File: src/rtl/ofdm_pilot_pkg.sv
// Shared constants for the OFDM pilot generator: PRBS polynomial, defaults, mode encodings.
package ofdm_pilot_pkg;

   localparam int unsigned LFSR_W      = 11;
   localparam logic [10:0] LFSR_INIT   = 11'h7FF;
   // x^11 + x^2 + 1: feedback is lfsr[2] ^ lfsr[0], shifted in at the MSB
   localparam int unsigned PRBS_TAP_LO = 0;
   localparam int unsigned PRBS_TAP_HI = 2;

   localparam int unsigned CAR_W_DEF   = 11;
   localparam int unsigned N_CAR_DEF   = 1705;
   localparam int unsigned SYM_W_DEF   = 7;
   localparam int unsigned N_SYM_DEF   = 68;
   localparam int unsigned P_STEP_DEF  = 12;
   localparam int unsigned P_SHIFT_DEF = 3;

   typedef enum logic {
      MODE_SCATTERED = 1'b0,
      MODE_COMB      = 1'b1
   } pilot_mode_e;

   function automatic logic [LFSR_W-1:0] prbs_next(input logic [LFSR_W-1:0] s);
      return {s[PRBS_TAP_HI] ^ s[PRBS_TAP_LO], s[LFSR_W-1:1]};
   endfunction

endpackage

File: src/rtl/pilot_gen_if.sv
// Descriptor stream from the pilot generator to the subcarrier mapper.
interface pilot_gen_if
   import ofdm_pilot_pkg::*;
#(
   parameter int unsigned CAR_W = CAR_W_DEF,
   parameter int unsigned SYM_W = SYM_W_DEF
);
   logic             out_valid;
   logic             out_ready;
   logic [CAR_W-1:0] carrier_idx;
   logic [SYM_W-1:0] symbol_idx;
   logic             index_pilot;
   logic             sign_pilot;
   logic             last_carrier;
   logic             last_symbol;

   modport master (
      output out_valid, carrier_idx, symbol_idx, index_pilot, sign_pilot,
             last_carrier, last_symbol,
      input  out_ready
   );

   modport slave (
      input  out_valid, carrier_idx, symbol_idx, index_pilot, sign_pilot,
             last_carrier, last_symbol,
      output out_ready
   );
endinterface

File: src/rtl/pilot_prbs.sv
// 11-bit pilot PRBS register: reload to all ones, or step once per emitted carrier.
module pilot_prbs
   import ofdm_pilot_pkg::*;
(
   input  logic clk,
   input  logic res_n,
   input  logic init,
   input  logic step,
   input  logic seed,
   output logic bit_out
);
   logic [LFSR_W-1:0] lfsr_q;

   // seed makes this step start from the init value (frame resync on the same load)
   always_ff @(posedge clk) begin
      if (!res_n) begin
         lfsr_q <= LFSR_INIT;
      end else if (init) begin
         lfsr_q <= LFSR_INIT;
      end else if (step) begin
         lfsr_q <= prbs_next(seed ? LFSR_INIT : lfsr_q);
      end
   end

   assign bit_out = seed ? LFSR_INIT[0] : lfsr_q[0];
endmodule

File: src/rtl/pilot_gen.sv
// OFDM pilot-pattern generator: one carrier descriptor per load, scattered or comb pilots.
module pilot_gen
   import ofdm_pilot_pkg::*;
#(
   parameter int unsigned CAR_W   = CAR_W_DEF,
   parameter int unsigned N_CAR   = N_CAR_DEF,
   parameter int unsigned SYM_W   = SYM_W_DEF,
   parameter int unsigned N_SYM   = N_SYM_DEF,
   parameter int unsigned P_STEP  = P_STEP_DEF,
   parameter int unsigned P_SHIFT = P_SHIFT_DEF
) (
   input  logic        clk,
   input  logic        res_n,
   input  logic        en,
   input  logic        mode,
   input  logic        sync,
   pilot_gen_if.master dsc
);
   localparam int unsigned     M_W     = (P_STEP > 1) ? $clog2(P_STEP) : 1;
   localparam logic [CAR_W-1:0] K_LAST  = CAR_W'(N_CAR - 1);
   localparam logic [SYM_W-1:0] L_LAST  = SYM_W'(N_SYM - 1);
   localparam logic [M_W-1:0]   M_LAST  = M_W'(P_STEP - 1);
   localparam logic [M_W:0]     SHIFT_X = (M_W + 1)'(P_SHIFT);
   localparam logic [M_W:0]     STEP_X  = (M_W + 1)'(P_STEP);

   logic [CAR_W-1:0] k_q, k_d, cur_k, car_q, car_d;
   logic [SYM_W-1:0] l_q, l_d, cur_l, sym_q, sym_d;
   logic [M_W-1:0]   m_q, m_d, cur_m, o_q, o_d, cur_o, o_adv;
   logic [M_W:0]     o_sum;
   logic             sync_pend_q, sync_pend_d;
   logic             valid_q, valid_d, pilot_q, pilot_d, sign_q, sign_d;
   logic             lastc_q, lastc_d, lasts_q, lasts_d;
   logic             load, restart, k_wrap, l_wrap, prbs_bit;

   pilot_prbs u_prbs (
      .clk     (clk),
      .res_n   (res_n),
      .init    (load && k_wrap),
      .step    (load && !k_wrap),
      .seed    (restart),
      .bit_out (prbs_bit)
   );

   always_comb begin
      load    = en && (!valid_q || dsc.out_ready);
      restart = sync || sync_pend_q;
      // A resync replaces the live counters with the frame-start values for this load
      cur_k   = restart ? '0 : k_q;
      cur_l   = restart ? '0 : l_q;
      cur_m   = restart ? '0 : m_q;
      cur_o   = restart ? '0 : o_q;
      k_wrap  = (cur_k == K_LAST);
      l_wrap  = (cur_l == L_LAST);
      o_sum   = {1'b0, cur_o} + SHIFT_X;
      o_adv   = (o_sum >= STEP_X) ? M_W'(o_sum - STEP_X) : o_sum[M_W-1:0];

      k_d         = k_q;
      l_d         = l_q;
      m_d         = m_q;
      o_d         = o_q;
      car_d       = car_q;
      sym_d       = sym_q;
      pilot_d     = pilot_q;
      sign_d      = sign_q;
      lastc_d     = lastc_q;
      lasts_d     = lasts_q;
      valid_d     = valid_q && !dsc.out_ready;
      sync_pend_d = sync_pend_q || sync;

      if (load) begin
         valid_d     = 1'b1;
         sync_pend_d = 1'b0;
         car_d       = cur_k;
         sym_d       = cur_l;
         pilot_d     = (cur_m == cur_o) || (cur_k == '0) || k_wrap;
         sign_d      = prbs_bit;
         lastc_d     = k_wrap;
         lasts_d     = l_wrap;
         if (k_wrap) begin
            k_d = '0;
            m_d = '0;
            l_d = l_wrap ? '0 : cur_l + SYM_W'(1);
            o_d = (l_wrap || mode == MODE_COMB) ? '0 : o_adv;
         end else begin
            k_d = cur_k + CAR_W'(1);
            m_d = (cur_m == M_LAST) ? '0 : cur_m + M_W'(1);
            l_d = cur_l;
            o_d = cur_o;
         end
      end
   end

   always_ff @(posedge clk) begin
      if (!res_n) begin
         k_q         <= '0;
         l_q         <= '0;
         m_q         <= '0;
         o_q         <= '0;
         sync_pend_q <= 1'b0;
         valid_q     <= 1'b0;
         car_q       <= '0;
         sym_q       <= '0;
         pilot_q     <= 1'b0;
         sign_q      <= 1'b0;
         lastc_q     <= 1'b0;
         lasts_q     <= 1'b0;
      end else begin
         k_q         <= k_d;
         l_q         <= l_d;
         m_q         <= m_d;
         o_q         <= o_d;
         sync_pend_q <= sync_pend_d;
         valid_q     <= valid_d;
         car_q       <= car_d;
         sym_q       <= sym_d;
         pilot_q     <= pilot_d;
         sign_q      <= sign_d;
         lastc_q     <= lastc_d;
         lasts_q     <= lasts_d;
      end
   end

   assign dsc.out_valid    = valid_q;
   assign dsc.carrier_idx  = car_q;
   assign dsc.symbol_idx   = sym_q;
   assign dsc.index_pilot  = pilot_q;
   assign dsc.sign_pilot   = sign_q;
   assign dsc.last_carrier = lastc_q;
   assign dsc.last_symbol  = lasts_q;
endmodule

File: src/flat_wrapper.sv
// flat-port wrapper written by rule: the top's interface ports become plain ports
module pilot_gen_flat import ofdm_pilot_pkg::*;
#(
   parameter int unsigned CAR_W   = CAR_W_DEF,
   parameter int unsigned N_CAR   = N_CAR_DEF,
   parameter int unsigned SYM_W   = SYM_W_DEF,
   parameter int unsigned N_SYM   = N_SYM_DEF,
   parameter int unsigned P_STEP  = P_STEP_DEF,
   parameter int unsigned P_SHIFT = P_SHIFT_DEF
)
  (clk, res_n, en, mode, sync, dsc_out_valid, dsc_carrier_idx, dsc_symbol_idx, dsc_index_pilot, dsc_sign_pilot, dsc_last_carrier, dsc_last_symbol, dsc_out_ready);
  pilot_gen_if #(.CAR_W(CAR_W), .SYM_W(SYM_W)) dsc_i ();
  input  logic clk;
  input  logic res_n;
  input  logic en;
  input  logic mode;
  input  logic sync;
  output wire logic [$bits(dsc_i.out_valid)-1:0] dsc_out_valid;
  output wire logic [$bits(dsc_i.carrier_idx)-1:0] dsc_carrier_idx;
  output wire logic [$bits(dsc_i.symbol_idx)-1:0] dsc_symbol_idx;
  output wire logic [$bits(dsc_i.index_pilot)-1:0] dsc_index_pilot;
  output wire logic [$bits(dsc_i.sign_pilot)-1:0] dsc_sign_pilot;
  output wire logic [$bits(dsc_i.last_carrier)-1:0] dsc_last_carrier;
  output wire logic [$bits(dsc_i.last_symbol)-1:0] dsc_last_symbol;
  input wire logic [$bits(dsc_i.out_ready)-1:0] dsc_out_ready;
  assign dsc_out_valid = dsc_i.out_valid;
  assign dsc_carrier_idx = dsc_i.carrier_idx;
  assign dsc_symbol_idx = dsc_i.symbol_idx;
  assign dsc_index_pilot = dsc_i.index_pilot;
  assign dsc_sign_pilot = dsc_i.sign_pilot;
  assign dsc_last_carrier = dsc_i.last_carrier;
  assign dsc_last_symbol = dsc_i.last_symbol;
  assign dsc_i.out_ready = dsc_out_ready;
  pilot_gen #(.CAR_W(CAR_W), .N_CAR(N_CAR), .SYM_W(SYM_W), .N_SYM(N_SYM), .P_STEP(P_STEP), .P_SHIFT(P_SHIFT)) u_core (.clk(clk), .res_n(res_n), .en(en), .mode(mode), .sync(sync), .dsc(dsc_i));
endmodule
File: config.mk
export PLATFORM = asap7
export DESIGN_NAME = pilot_gen_flat
export DESIGN_NICKNAME = d
export VERILOG_FILES = /design/src/rtl/ofdm_pilot_pkg.sv /design/src/rtl/pilot_gen_if.sv /design/src/rtl/pilot_prbs.sv /design/src/rtl/pilot_gen.sv /design/src/flat_wrapper.sv
export SDC_FILE = /design/constraint.sdc
export NUM_CORES = 1
export LEC_CHECK = 0
export BUFFER_PORTS_ARGS = -buffer_cell BUFx2_ASAP7_75t_R
export CAP_MARGIN = 20
export CORE_MARGIN = 0.5
export CORE_UTILIZATION = 35
export CORNER = BC
export CTS_CLUSTER_DIAMETER = 30
export DETAILED_ROUTE_END_ITERATION = 10
export GPL_TIMING_DRIVEN = 1
export SLEW_MARGIN = 10
export SYNTH_ARGS = -nofsm -noshare
export SYNTH_HDL_FRONTEND = slang
export SYNTH_SLANG_ARGS = --single-unit
File: constraint.sdc
# times in ps, capacitances in fF
create_clock -name clk -period 210 [get_ports clk]
set_clock_uncertainty 10 [all_clocks]
set_input_delay 10.5 -clock clk [delete_from_list [all_inputs] [get_ports clk]]
set_output_delay 10.5 -clock clk [all_outputs]
set_load 1 [all_outputs]
# Yosys cells after proc, flatten, opt, wreduce, memory -nomap -nowiden
# Cells that the tools add are included.
op_classes:
  reduce_logical: 15
  n_lt_le_gt_ge: 1
  eq_ne: 4
  bitwise: 2
  add_sub_neg: 5
  n_mux: 15
ops:
  columns: ["op", "count"]
  rows:
  - ["two-way mux 11 bit", 3]
  - ["two-way mux 4 bit", 7]
  - ["two-way mux 7 bit", 3]
  - ["adder 11 x 1 -> 11 bit (second input constant)", 1]
  - ["== test 11 bit (second input constant)", 1]
  - ["logical NOT 11 bit", 1]
  - ["adder 7 x 1 -> 7 bit (second input constant)", 1]
  - ["== test 7 bit (second input constant)", 1]
  - ["adder 4 x 2 -> 5 bit (second input constant)", 1]
  - [">= comparator 5 x 4 -> 1 bit (second input constant)", 1]
  - ["logical OR 1 bit", 5]
  - ["adder 4 x 1 -> 4 bit (second input constant)", 1]
  - ["== test 4 bit", 1]
  - ["== test 4 bit (second input constant)", 1]
  - ["logical AND 1 bit", 4]
  - ["OR reduction 2 bit", 2]
  - ["subtractor 4 bit (second input constant)", 1]
  - ["logical NOT 1 bit", 3]
  - ["two-way mux 1 bit", 2]
  - ["NOT 1 bit", 1]
  - ["bitwise XOR 1 bit", 1]
totals:
  ff_bits: 61
  elab_cells: 55
  out_inout_bits: 23
  input_bits: 6

# Depth between registers and ports, before layout
# Gate-level depths: netlist of run 1.
logic_depth:
  word_depth: 7
  depth_mapped: 8
  ltp_nobuf: 5

# Modules after synthesis
# A second synthesis of run 1 with hierarchy kept.
hier_totals:
  hier_cells: 393
  area_unflattened_um2: 47.618
modules_own_cells:
  columns: ["mod", "n_inst", "seq_area_each_um2", "cells_each", "area_per_inst_um2"]
  rows:
  - ["pilot_gen", 1, 14.580, 330, 39.876]
  - ["pilot_prbs", 1, 3.208, 63, 7.742]

# Worst setup path after synthesis of run 1
# No wires, ideal clock.
synth_path:
  path_kind: "reg2reg"
  from: "register u_core.k_q[3]"
  to: "register u_core.k_q[10]"
  n_path_buf: 2
  setup_time_ps: 9.1
  slack_ps: -9.7
  stages_incl_launch_ff: 8
  required_ps: 190.9
  arrival_ps: 200.6
  cell_sequence: "DFFHQNx1 > BUFx6f > OR4x1 > OR4x1 > BUFx6f > OR5x1 > AND4x1 > AO221x2"
synth_between:
  elab_chain_cells: 3
  elab_cells_between_ends: 4
  cone_classes: "1 x add/sub; 1 x eq/ne; 2 x mux"
synth_lines:
  columns: ["element", "line_no", "text"]
  rows:
  - ["from (decl)", "pilot_gen.sv:26", "logic [CAR_W-1:0] k_q, k_d, cur_k, car_q, car_d;"]
  - ["from (signal assigned)", "pilot_gen.sv:108", "k_q <= k_d;"]
  - ["two-way mux 11 bit *", "pilot_gen.sv:48", "cur_k = restart ? '0 : k_q;"]
  - ["adder 11 x 1 -> 11 bit or == test 11 bit (tied branches)", "pilot_gen.sv:85, pilot_gen.sv:52", null]
  - ["two-way mux 11 bit *", "pilot_gen.sv:79", "if (k_wrap) begin"]
# Mark *: on every way between the ends. The rest lies on a longest branch, timed or not.
# A chain may end at the register's enable or synchronous reset.

# Worst setup path after layout of run 1
layout_path:
  from: "register u_core.k_q[1]"
  to: "register u_core.k_q[10]"
# Same word-level chain as after synthesis.

==> results by group, run 1 <==
Worst setup path
  – Crit end category: flip-flop
  – Worst path arrival time: around 240 ps
  – R2r endpoint: u_core.k_q[10]
  – Critical Path Source Type: flip-flop
  – R2R Setup Slk: 6 ps
  – CP max FO: 6
  – CP Class: flip-flop to flip-flop
  – Worst reg2reg startpoint: u_core.k_q[1]
  – R2R depth: 5
  – Critical path required time: 245 ps

Die
  – Core ar.: 129.8 um2
  – Initial Utilization: 35.82%
  – Die width: between 10 and 15 um
  – Die height: about 13 um
  – I/O pin total: 29
  – Die footprint: between 150 and 200 um2
  – # rows: 42

Synthesis
  – Predominant post-synthesis flop cell: DFFHQNx1
  – Mapped Cells: around 380
  – Ys Warns: 1
  – Post-Syn Area: approximately 46 um2
  – Sequential share of the synthesized area: a little under two fifths
  – Post-synthesis register bit count: around 60
  – Yosys cell types: 33
  – Post-synthesis average cell area: about 0.12 um2
  – Synth async-reset ratio: 0%
  – Syn nets: 382

Placement
  – Port-buffer cells: 28
  – Placement Setup Slack: -8.202 ps
  – Placed insts: 504
  – Placer Congestion: roughly 0.58
  – Post-DP HPWL: between 700 and 800 um

Layout
  – Leading cell type in the layout, fill and taps excluded: DFFHQNx1
  – Diodes inserted: 0
  – Most frequent cells in the layout: 60 x DFFHQNx1, 59 x INVx1, 42 x BUFx3, 37 x BUFx2, 30 x OA21x2
  – Share of cells above drive strength 1: around 39%
  – Final non-filler cell total: approximately 530
  – Layout Nets: 450
  – Area delta synth->final: 20.22%
  – Final core utilization: a little over two fifths

Global routing
  – Largest net degree at the start of global routing: 24
  – Total GRT Usage: ~8.3%
  – Vias in the first global route: approximately 3400
  – First-pass GRT wire length: ~1600 um
  – Grt ovf: 0

Clock network
  – CTS H-Tree Depth: 3
  – Clk Latency, worst-skew pair: roughly 47 ps
  – CTS tree: done
  – Clk buf depth: 2
  – Clk Tree Root Cell: BUFx4
  – Clock-pin transition on the worst setup and hold timing paths: 15 ps
  – CTS buffer count: 9
  – Clk sinks: about 60

Route
  – # DRC: 0
  – Routed WL per cell: 1.923 um
  – Vias: about 3700
  – Routed wire length: between 1000 and 1500 um
  – Iter 0 DRT Violations: 120
  – Final ANT Viol Nets: 0
  – Pre-Repair DR Iteration Count: 4
  – Vias per cell: 6.859

Timing
  – Least-Margin Pin Slew: roughly 65 ps
  – Hold Fails Final Rpt: 0
  – Fin. max-slew vios: 0
  – Final period util: between 90% and 100%
  – Setup ws final: 5.737 ps
  – Post-route minimum period: a little over 200 ps
  – Slew margin rel.: between 70 and 80%
  – Unrepaired setup endpoints after global routing: no
  – Final Hold Slack: a little over 4 ps
  – Max Freq: just under 5000 MHz
  – Final setup viols: 0

Hold path
  – Hold path depth: 5
  – Min-delay src: mode
  – Worst Hold Class: primary input to flip-flop
  – Hold endpoint: u_core.o_q[3]

Pwr
  – Maximum vdd drop: ~3.4 mV
  – PwrDens: between 15000 and 20000 mW/mm2
  – Power Total: 0.0009625 W
  – Leakage: between 30 and 40 nW

Outcome
  – Status: finished, final reports clean

Flow run
  – Max Cap Viol: 0
[worst max-delay path by stage]
stage / slack, ps / cells past startpoint / end / startpoint
after CTS: 0.4 / 6 / u_core.m_q[3] / u_core.k_q[5]
after global routing: 2 / 6 / u_core.k_q[8] / u_core.k_q[1]
after global placement: -7 / 6 / u_core.o_q[3] / u_core.k_q[3]
after floorplan: -10 / 7 / u_core.k_q[10] / u_core.k_q[3]
after detailed placement: -8 / 6 / u_core.o_q[3] / u_core.k_q[3]
final: 6 / 5 / u_core.k_q[10] / u_core.k_q[1]
[what timing repair did]
action                                  CTS  global route
resized for setup                         1             2
cloned                                    0             1
endpoints found under the setup margin    2             9
pin swaps                                 0             5
setup buffers                             0             4
hold buffers                              8             0
endpoints found under the hold margin     9             0
[Yosys cell counts (2+ instances only)]
master	number	area, um2
OR5x1	6	0.6998
AO221x1	14	2.041
AO22x1	3	0.3937
BUFx2	22	1.604
AO32x1	7	0.8165
OR3x1	23	2.012
AO21x1	23	2.012
DFFHQNx1	61	17.79
AND3x1	16	1.400
OR4x1	9	0.9185
BUFx6f	4	0.5832
AND2x2	15	1.312
AND5x1	5	0.5832
XOR2x2	2	0.3208
AND4x1	13	1.327
NOR2x1	17	1.487
NAND2x1	10	0.8748
INVx1	59	2.581
OA21x2	29	2.960
OR2x2	3	0.2624
AOI21x1	6	0.6998
OAI21x1	4	0.4666
OA211x2	13	1.516
XNOR2x2	3	0.4811
[final cells by class]
| cell class | instances | area (um2) |
|---|---|---|
| fill | 655 | 73.92 |
| multi-input combinational | 229 | 24.14 |
| clock inverter | 2 | 0.1458 |
| inverter | 60 | 2.639 |
| clock buffer | 14 | 1.691 |
| tap | 84 | 2.449 |
| sequential | 61 | 17.80 |
| timing repair buffer | 83 | 7.028 |
[layer usage]
layer / track usage, % / vias up / wire length, um
M1: - / 1465 / -
M2: 19.37 / 1990 / 422
M3: 16.34 / 172 / 511
M4: 2.947 / 29 / 76
M5: 1.893 / 0 / 15
M6: 0 / 0 / 0
M7: 0 / - / 0
[where the power goes]
part           internal [W]  switching (W)  total (W)
Sequential         0.000454     0.00000850   0.000462
Combinational     0.0000608      0.0000707   0.000132
Clock              0.000199       0.000169   0.000369
[sequential cells by signal, summed over array words and instances (netlist names)]
signal	cells
u_core.dsc.carrier_idx	11
u_core.u_prbs.lfsr_q	11
u_core.sync_pend_q	1
u_core.k_q	11
u_core.dsc.last_symbol	1
u_core.dsc.sign_pilot	1
u_core.l_q	7
u_core.o_q	4
u_core.m_q	4
u_core.dsc.out_valid	1
u_core.dsc.symbol_idx	7
u_core.dsc.last_carrier	1
u_core.dsc.index_pilot	1
[metrics by stage]
step | instance area [um2] | TNS [ps]
global placement | 52.78 | -16.39
floorplan | 46.54 | -18.93
global route | 55.90 | 0
CTS | 55.37 | 0
finish | 55.90 | 0
detailed placement | 52.78 | -24.70
[kinds of logic after synthesis]
group,after synthesis,share of synthesized area [%]
flops,61,38.26
buf+inv,87,10.57
simple gates,119,23.99
xor+xnor,6,2.101
compound gates,103,25.09
[worst max-delay path, cell delays in order, from the launching register on]
cell      delay (ps)
DFFHQNx2          51
OR4x1             30
OR4x1             34
OR5x1             35
AND4x1            17
AO221x2           24
(Power assumes the default switching activity.)
==> run 2: changes to the inputs <==
- CORE_MARGIN: 0.5 -> 1
==> run 2 against run 1 <==
Against the previous run: register-to-register slack got worse by 3 ps; final area increased by 1.8%; maximum frequency decreased by 1.2%; critical path type unchanged; largest cell class unchanged; largest power group is now the clock network.
==> results by group, run 2 (synthesis results as in run 1) <==
Die
  – I/O pin total: 29 (unchanged)
  – Die height: 13.53 um (+8.0%)
  – Initial Utilization: 35.82% (unchanged)
  – Core ar.: 129.8 um2 (unchanged)
  – # rows: 42 (unchanged)
  – Die footprint: 182.9 um2 (+17%)
  – Die width: 13.53 um (+8.0%)

Timing
  – Final setup viols: 0 (unchanged)
  – Slew margin rel.: 80.72% (+1.1 points)
  – Final Hold Slack: 3.365 ps (-0.6865 ps)
  – Max Freq: 4835 MHz (-1.2%)
  – Final period util: 98.49% (+1.2 points)
  – Post-route minimum period: 206.8 ps (+2.569 ps)
  – Least-Margin Pin Slew: 61.68 ps (-3.572 ps)
  – Unrepaired setup endpoints after global routing: yes
  – Fin. max-slew vios: 0 (unchanged)
  – Setup ws final: 3.168 ps (-2.569 ps)
  – Hold Fails Final Rpt: 0 (unchanged)

Global routing
  – M4 global-route usage: 2.517% (-0.43 points)
  – Grt ovf: 0 (unchanged)
  – Vias in the first global route: 3527 (+2.4%)
  – GRT M3 Usage: 13.95% (-2.4 points)
  – First-pass GRT wire length: 1636 um (+2.3%)
  – Global Route M2 Usage: 15.95% (-3.4 points)
  – Largest net degree at the start of global routing: 24 (unchanged)
  – GRT Max-Usage Layer: M2
  – Total GRT Usage: 7.032% (-1.3 points)

Placement
  – Placer Congestion: 0.5722 (-1.8%)
  – Placement Setup Slack: -9.102 ps (-0.9000 ps)
  – Placement Cell Area: 53.01 um2 (+0.44%)
  – Placed insts: 506 (+0.40%)
  – Post-DP HPWL: 726.9 um (+0.89%)
  – Port-buffer cells: 28 (unchanged)

Worst setup path
  – CP max FO: 5 (-1)
  – Worst path buffer plus inverter count: 1 (+1)
  – Worst path arrival time: 243 ps (+4 ps)
  – Critical Path Source Type: flip-flop
  – Most used cell, CP: OR4x1
  – CP Class: flip-flop to flip-flop
  – Crit-path cells: OR4x1 > OR4x1 > BUFx6f > OR4x1 > AND3x1 > AO221x1
  – Crit end category: flip-flop
  – Critical path required time: 246 ps (about the same)
  – Top delay family on crit path: simple AND/OR/NAND/NOR gates
  – Critical Path Slowest Stage Cell: DFFHQNx1
  – Max incr delay on CP: 48 ps (-3 ps)

Route
  – # DRC: 0 (unchanged)
  – Pre-Repair DR Iteration Count: 4 (unchanged)
  – Routed WL per cell: 1.934 um (+0.59%)
  – Vias: 3732 (+2.1%)
  – Vias per cell: 6.989 (+1.9%)
  – Iter 0 DRT Violations: 120 (unchanged)
  – Routed wire length: 1033 um (+0.78%)
  – Final ANT Viol Nets: 0 (unchanged)

Layout
  – Final non-filler cell total: 534 (+0.19%)
  – Design area: 56.92 um2 (+1.8%)
  – Fillers: 658 (+0.46%)
  – Layout Nets: 451 (+0.22%)
  – Most frequent cells in the layout: 59 x INVx1, 58 x DFFHQNx1, 41 x BUFx3, 37 x BUFx2, 30 x OA21x2
  – Share of cells above drive strength 1: 38.89% (+0.36 points)
  – Diodes inserted: 0 (unchanged)
  – Area delta synth->final: 22.42%
  – Final core utilization: 43.85% (+0.79 points)
  – Leading cell type in the layout, fill and taps excluded: INVx1

Pwr
  – Maximum vdd drop: 6.570 mV (+92%)
  – Leakage: 37.80 nW (+3.0%)
  – PwrDens: 19640 mW/mm2 (+14%)

Clock network
  – Clk buf depth: 2 (unchanged)
  – Clk sinks: 61 (unchanged)
  – CTS tree: done
  – CTS H-Tree Depth: 3 (unchanged)
  – CTS buffer count: 9 (unchanged)
  – Clock-pin transition on the worst setup and hold timing paths: 18 ps (+2 ps)
  – Clk Latency, worst-skew pair: 47 ps (about the same)
  – Clk Tree Root Cell: BUFx4

Flow run
  – Max Cap Viol: 0 (unchanged)

Outcome
  – Status: finished, final reports clean

Hold path
  – Worst Hold Class: primary input to flip-flop
-- run 2: changes by cell type in the layout (fill, tap and decap cells not counted) --
cell | before | now
BUFx4f | 2 | 0
INVx3 | 2 | 1
INVx6 | 0 | 1
BUFx3 | 42 | 41
INVx5 | 0 | 1
BUFx6f | 5 | 6
BUFx24 | 0 | 3
NOR2x1 | 16 | 17
DFFHQNx2 | 1 | 3
BUFx12 | 2 | 1
NOR2x2 | 1 | 0
DFFHQNx1 | 60 | 58
-- run 2: area by class of cell --
cell class              instances  area, um2  area share (%)
multi-input cells             229      24.09           42.32
flip-flops and latches         61      17.83           31.33
repair buffers                 84      7.159           12.58
inverters                      60      2.639           4.636
clock buffers                  13      2.464           4.329
well taps                      84      2.449           4.303
clock inverters                 3     0.2916          0.5123
-- run 2: repair_timing --
action	CTS	global route
resized for setup	2	2
endpoints found under the setup margin	3	6
setup buffers	2	0
endpoints found under the hold margin	11	0
hold buffers	9	0
pin swaps	0	3
cloned	0	1
-- run 2: worst paths after layout --
| check | from | to | slack, ps | cells after the start |
|---|---|---|---|---|
| worst max-delay path | u_core.k_q[2] | u_core.k_q[9] | 3 | 6 |
| worst max register to register | u_core.k_q[2] | u_core.k_q[9] | 3 | 6 |
| worst min register to register | u_core.dsc.last_carrier | u_core.dsc.last_carrier | 31 | 1 |
| worst min-delay path | res_n | u_core.o_q[0] | 3 | 3 |
-- run 2: worst min-delay path: cells and delay by family --
family,cells,cell delay [ps]
AOI/OAI and AO/OA,1,30
buffers and inverters,2,31
-- run 2: through the flow --
step	TNS [ps]	total power, W
finish	0	0.001118
global route	-2.579	0.001141
CTS	0	0.001121
detailed placement	-18.76	0.0006022
global placement	-9.043	0.0006018
floorplan	-18.93	0.0005745
-- run 2: report_power, final --
group / total (W) / switching, W / internal, W
Sequential: 0.000461 / 0.00000781 / 0.000453
Combinational: 0.000131 / 0.0000710 / 0.0000601
Clock: 0.000526 / 0.000192 / 0.000334
-- run 2: metal layers --
metal  wire length, um  share of wire, %
M3                 504                49
M5                  20               1.9
M4                  82               7.9
M7                   0                 0
M6                   0                 0
M2                 426                41
==> run 3: changes to the inputs <==
- CORE_UTILIZATION: 35 -> 45
- PLACE_DENSITY: unset -> 0.67
==> run 3 against run 2 <==
Against the previous run: die area is 19% lower; final area is 3.1% lower; largest cell class unchanged; critical endpoint is now u_core.m_q[3]; largest power group is now sequential cells; sequential share of layout area is 0.96 points higher.
==> results by group, run 3 (synthesis results as in run 1) <==
Pwr
  – Maximum vdd drop: 5.763 mV (-12%)
  – Leakage: 36.16 nW (-4.3%)
  – Power Total: 0.0008958 W (-20%)
  – PwrDens: 16250 mW/mm2 (-17%)

Die
  – Die height: 12.16 um (-10%)
  – Die footprint: 148.0 um2 (-19%)
  – Die width: 12.16 um (-10%)
  – Core ar.: 100.9 um2 (-22%)
  – # rows: 37 (-12%)
  – I/O pin total: 29 (unchanged)
  – Initial Utilization: 46.09% (+10 points)

Global routing
  – Vias in the first global route: 3486 (-1.2%)
  – First-pass GRT wire length: 1659 um (+1.4%)
  – Total GRT Usage: 8.639% (+1.6 points)
  – Grt ovf: 0 (unchanged)
  – Largest net degree at the start of global routing: 24 (unchanged)

Worst setup path
  – Critical path required time: 245 ps (about the same)
  – Crit end category: flip-flop
  – Top delay family on crit path: compound AO/OA/AOI/OAI gates
  – Crit-path cells: OR2x4 > OR5x1 > BUFx6f > OA21x2 > AO21x1 > AO32x1
  – Max incr delay on CP: 45 ps (-2 ps)
  – Critical Path Slowest Stage Cell: DFFHQNx1
  – Critical Path Source Type: flip-flop
  – Worst path arrival time: 241 ps (-2 ps)
  – CP Class: flip-flop to flip-flop
  – Worst path buffer plus inverter count: 1 (unchanged)
  – CP max FO: 10 (+5)

Timing
  – Unrepaired setup endpoints after global routing: no
  – Slew margin rel.: 80.35% (-0.38 points)
  – Least-Margin Pin Slew: 62.88 ps (+1.201 ps)
  – Final period util: 98.39% (-0.10 points)
  – Post-route minimum period: 206.6 ps (-0.2157 ps)
  – Max Freq: 4840 MHz (+0.10%)
  – Hold Fails Final Rpt: 0 (unchanged)
  – Final setup viols: 0 (unchanged)
  – Fin. max-slew vios: 0 (unchanged)

Clock network
  – Clk Latency, worst-skew pair: 45 ps (-2 ps)
  – CTS buffer count: 9 (unchanged)
  – Clk buf depth: 2 (unchanged)
  – Clk Tree Root Cell: BUFx2
  – Clk sinks: 61 (unchanged)
  – Clock-pin transition on the worst setup and hold timing paths: 22 ps (+4 ps)
  – CTS H-Tree Depth: 3 (unchanged)
  – CTS tree: done

Route
  – Final ANT Viol Nets: 0 (unchanged)
  – Pre-Repair DR Iteration Count: 4 (unchanged)
  – Routed WL per cell: 1.927 um (-0.37%)
  – # DRC: 0 (unchanged)
  – Vias per cell: 6.927 (-0.88%)
  – Iter 0 DRT Violations: 90 (-25%)
  – Routed wire length: 1006 um (-2.6%)
  – Vias: 3616 (-3.1%)

Layout
  – Layout Nets: 450 (-0.22%)
  – Register area: 17.80 um2 (-0.16%)
  – Diodes inserted: 0 (unchanged)
  – Fillers: 543 (-17%)
  – Area delta synth->final: 18.59%
  – Most frequent cells in the layout: 60 x DFFHQNx1, 59 x INVx1, 49 x BUFx2, 42 x BUFx3, 29 x OA21x2
  – Leading cell type in the layout, fill and taps excluded: DFFHQNx1
  – Multi-input gate area: 23.98 um2 (-0.42%)
  – Final core utilization: 54.66% (+11 points)
  – Share of cells above drive strength 1: 38.17% (-0.72 points)

Placement
  – Port-buffer cells: 28 (unchanged)
  – Placer Congestion: 0.6017 (+5.2%)
  – Post-DP HPWL: 734.5 um (+1.0%)

Hold path
  – Worst Hold Class: primary input to flip-flop

Flow run
  – Max Cap Viol: 0 (unchanged)

Outcome
  – Status: finished, final reports clean
[run 3: timing repair]
item | in CTS | in global routing
hold buffers | 9 | 0
endpoints found under the setup margin | 3 | 7
gates resized for setup | 2 | 0
pin swaps | 0 | 1
cloned | 0 | 0
setup buffers | 2 | 1
endpoints found under the hold margin | 6 | 0
[run 3: worst register-to-register path: stages, from the launching register on]
cell	delay, ps
DFFHQNx1	45
OR2x4	27
OR5x1	34
BUFx6f	19
OA21x2	28
AO21x1	22
AO32x1	22
[run 3: metrics by stage]
stage               cell area [um2]  setup TNS, ps  setup slack (ps)  hold WS [ps]  instances
floorplan                     46.54         -18.93            -9.718         6.096        376
global placement              52.58         -3.472            -1.529         21.56        495
detailed placement            52.58         -12.62            -4.389         21.84        495
CTS                           55.05              0             1.706         4.187        521
global route                  55.14              0            0.7137         3.422        522
finish                        55.14              0             3.384         5.712        522
[run 3: layer usage]
metal  wire length, um  share of wire [%]  global-route usage [%]
M2                 411                 41                   20.01
M3                 497                 49                   17.19
M4                  70                7.0                   1.989
M5                  26                2.6                   2.974
M6                   0                  0                       0
M7                   0                  0                       0
[run 3: cell type report]
| type | count | area share (%) |
|---|---|---|
| Tap cell | 74 | 3.913 |
| Timing Repair Buffer | 84 | 12.88 |
| Sequential cell | 61 | 32.28 |
| Multi-Input combinational cell | 228 | 43.50 |
| Inverter | 60 | 4.786 |
| Clock buffer | 15 | 2.644 |
[run 3: path summary, 6_finish.rpt]
| check | slack (ps) | start | cells past startpoint | end |
|---|---|---|---|---|
| setup reg to reg | 3 | u_core.k_q[5] | 6 | u_core.m_q[3] |
| hold reg to reg | 32 | u_core.dsc.last_carrier | 1 | u_core.dsc.last_carrier |
| hold / removal | 6 | mode | 5 | u_core.o_q[3] |
| setup / recovery | 3 | u_core.k_q[5] | 6 | u_core.m_q[3] |
[run 3: report_power, final]
part	internal, W	switching (W)	total [W]	leakage (nW)
clock network	0.000150	0.000154	0.000304	1.07
registers	0.000452	0.00000884	0.000461	9.72
logic	0.0000604	0.0000704	0.000131	25.4
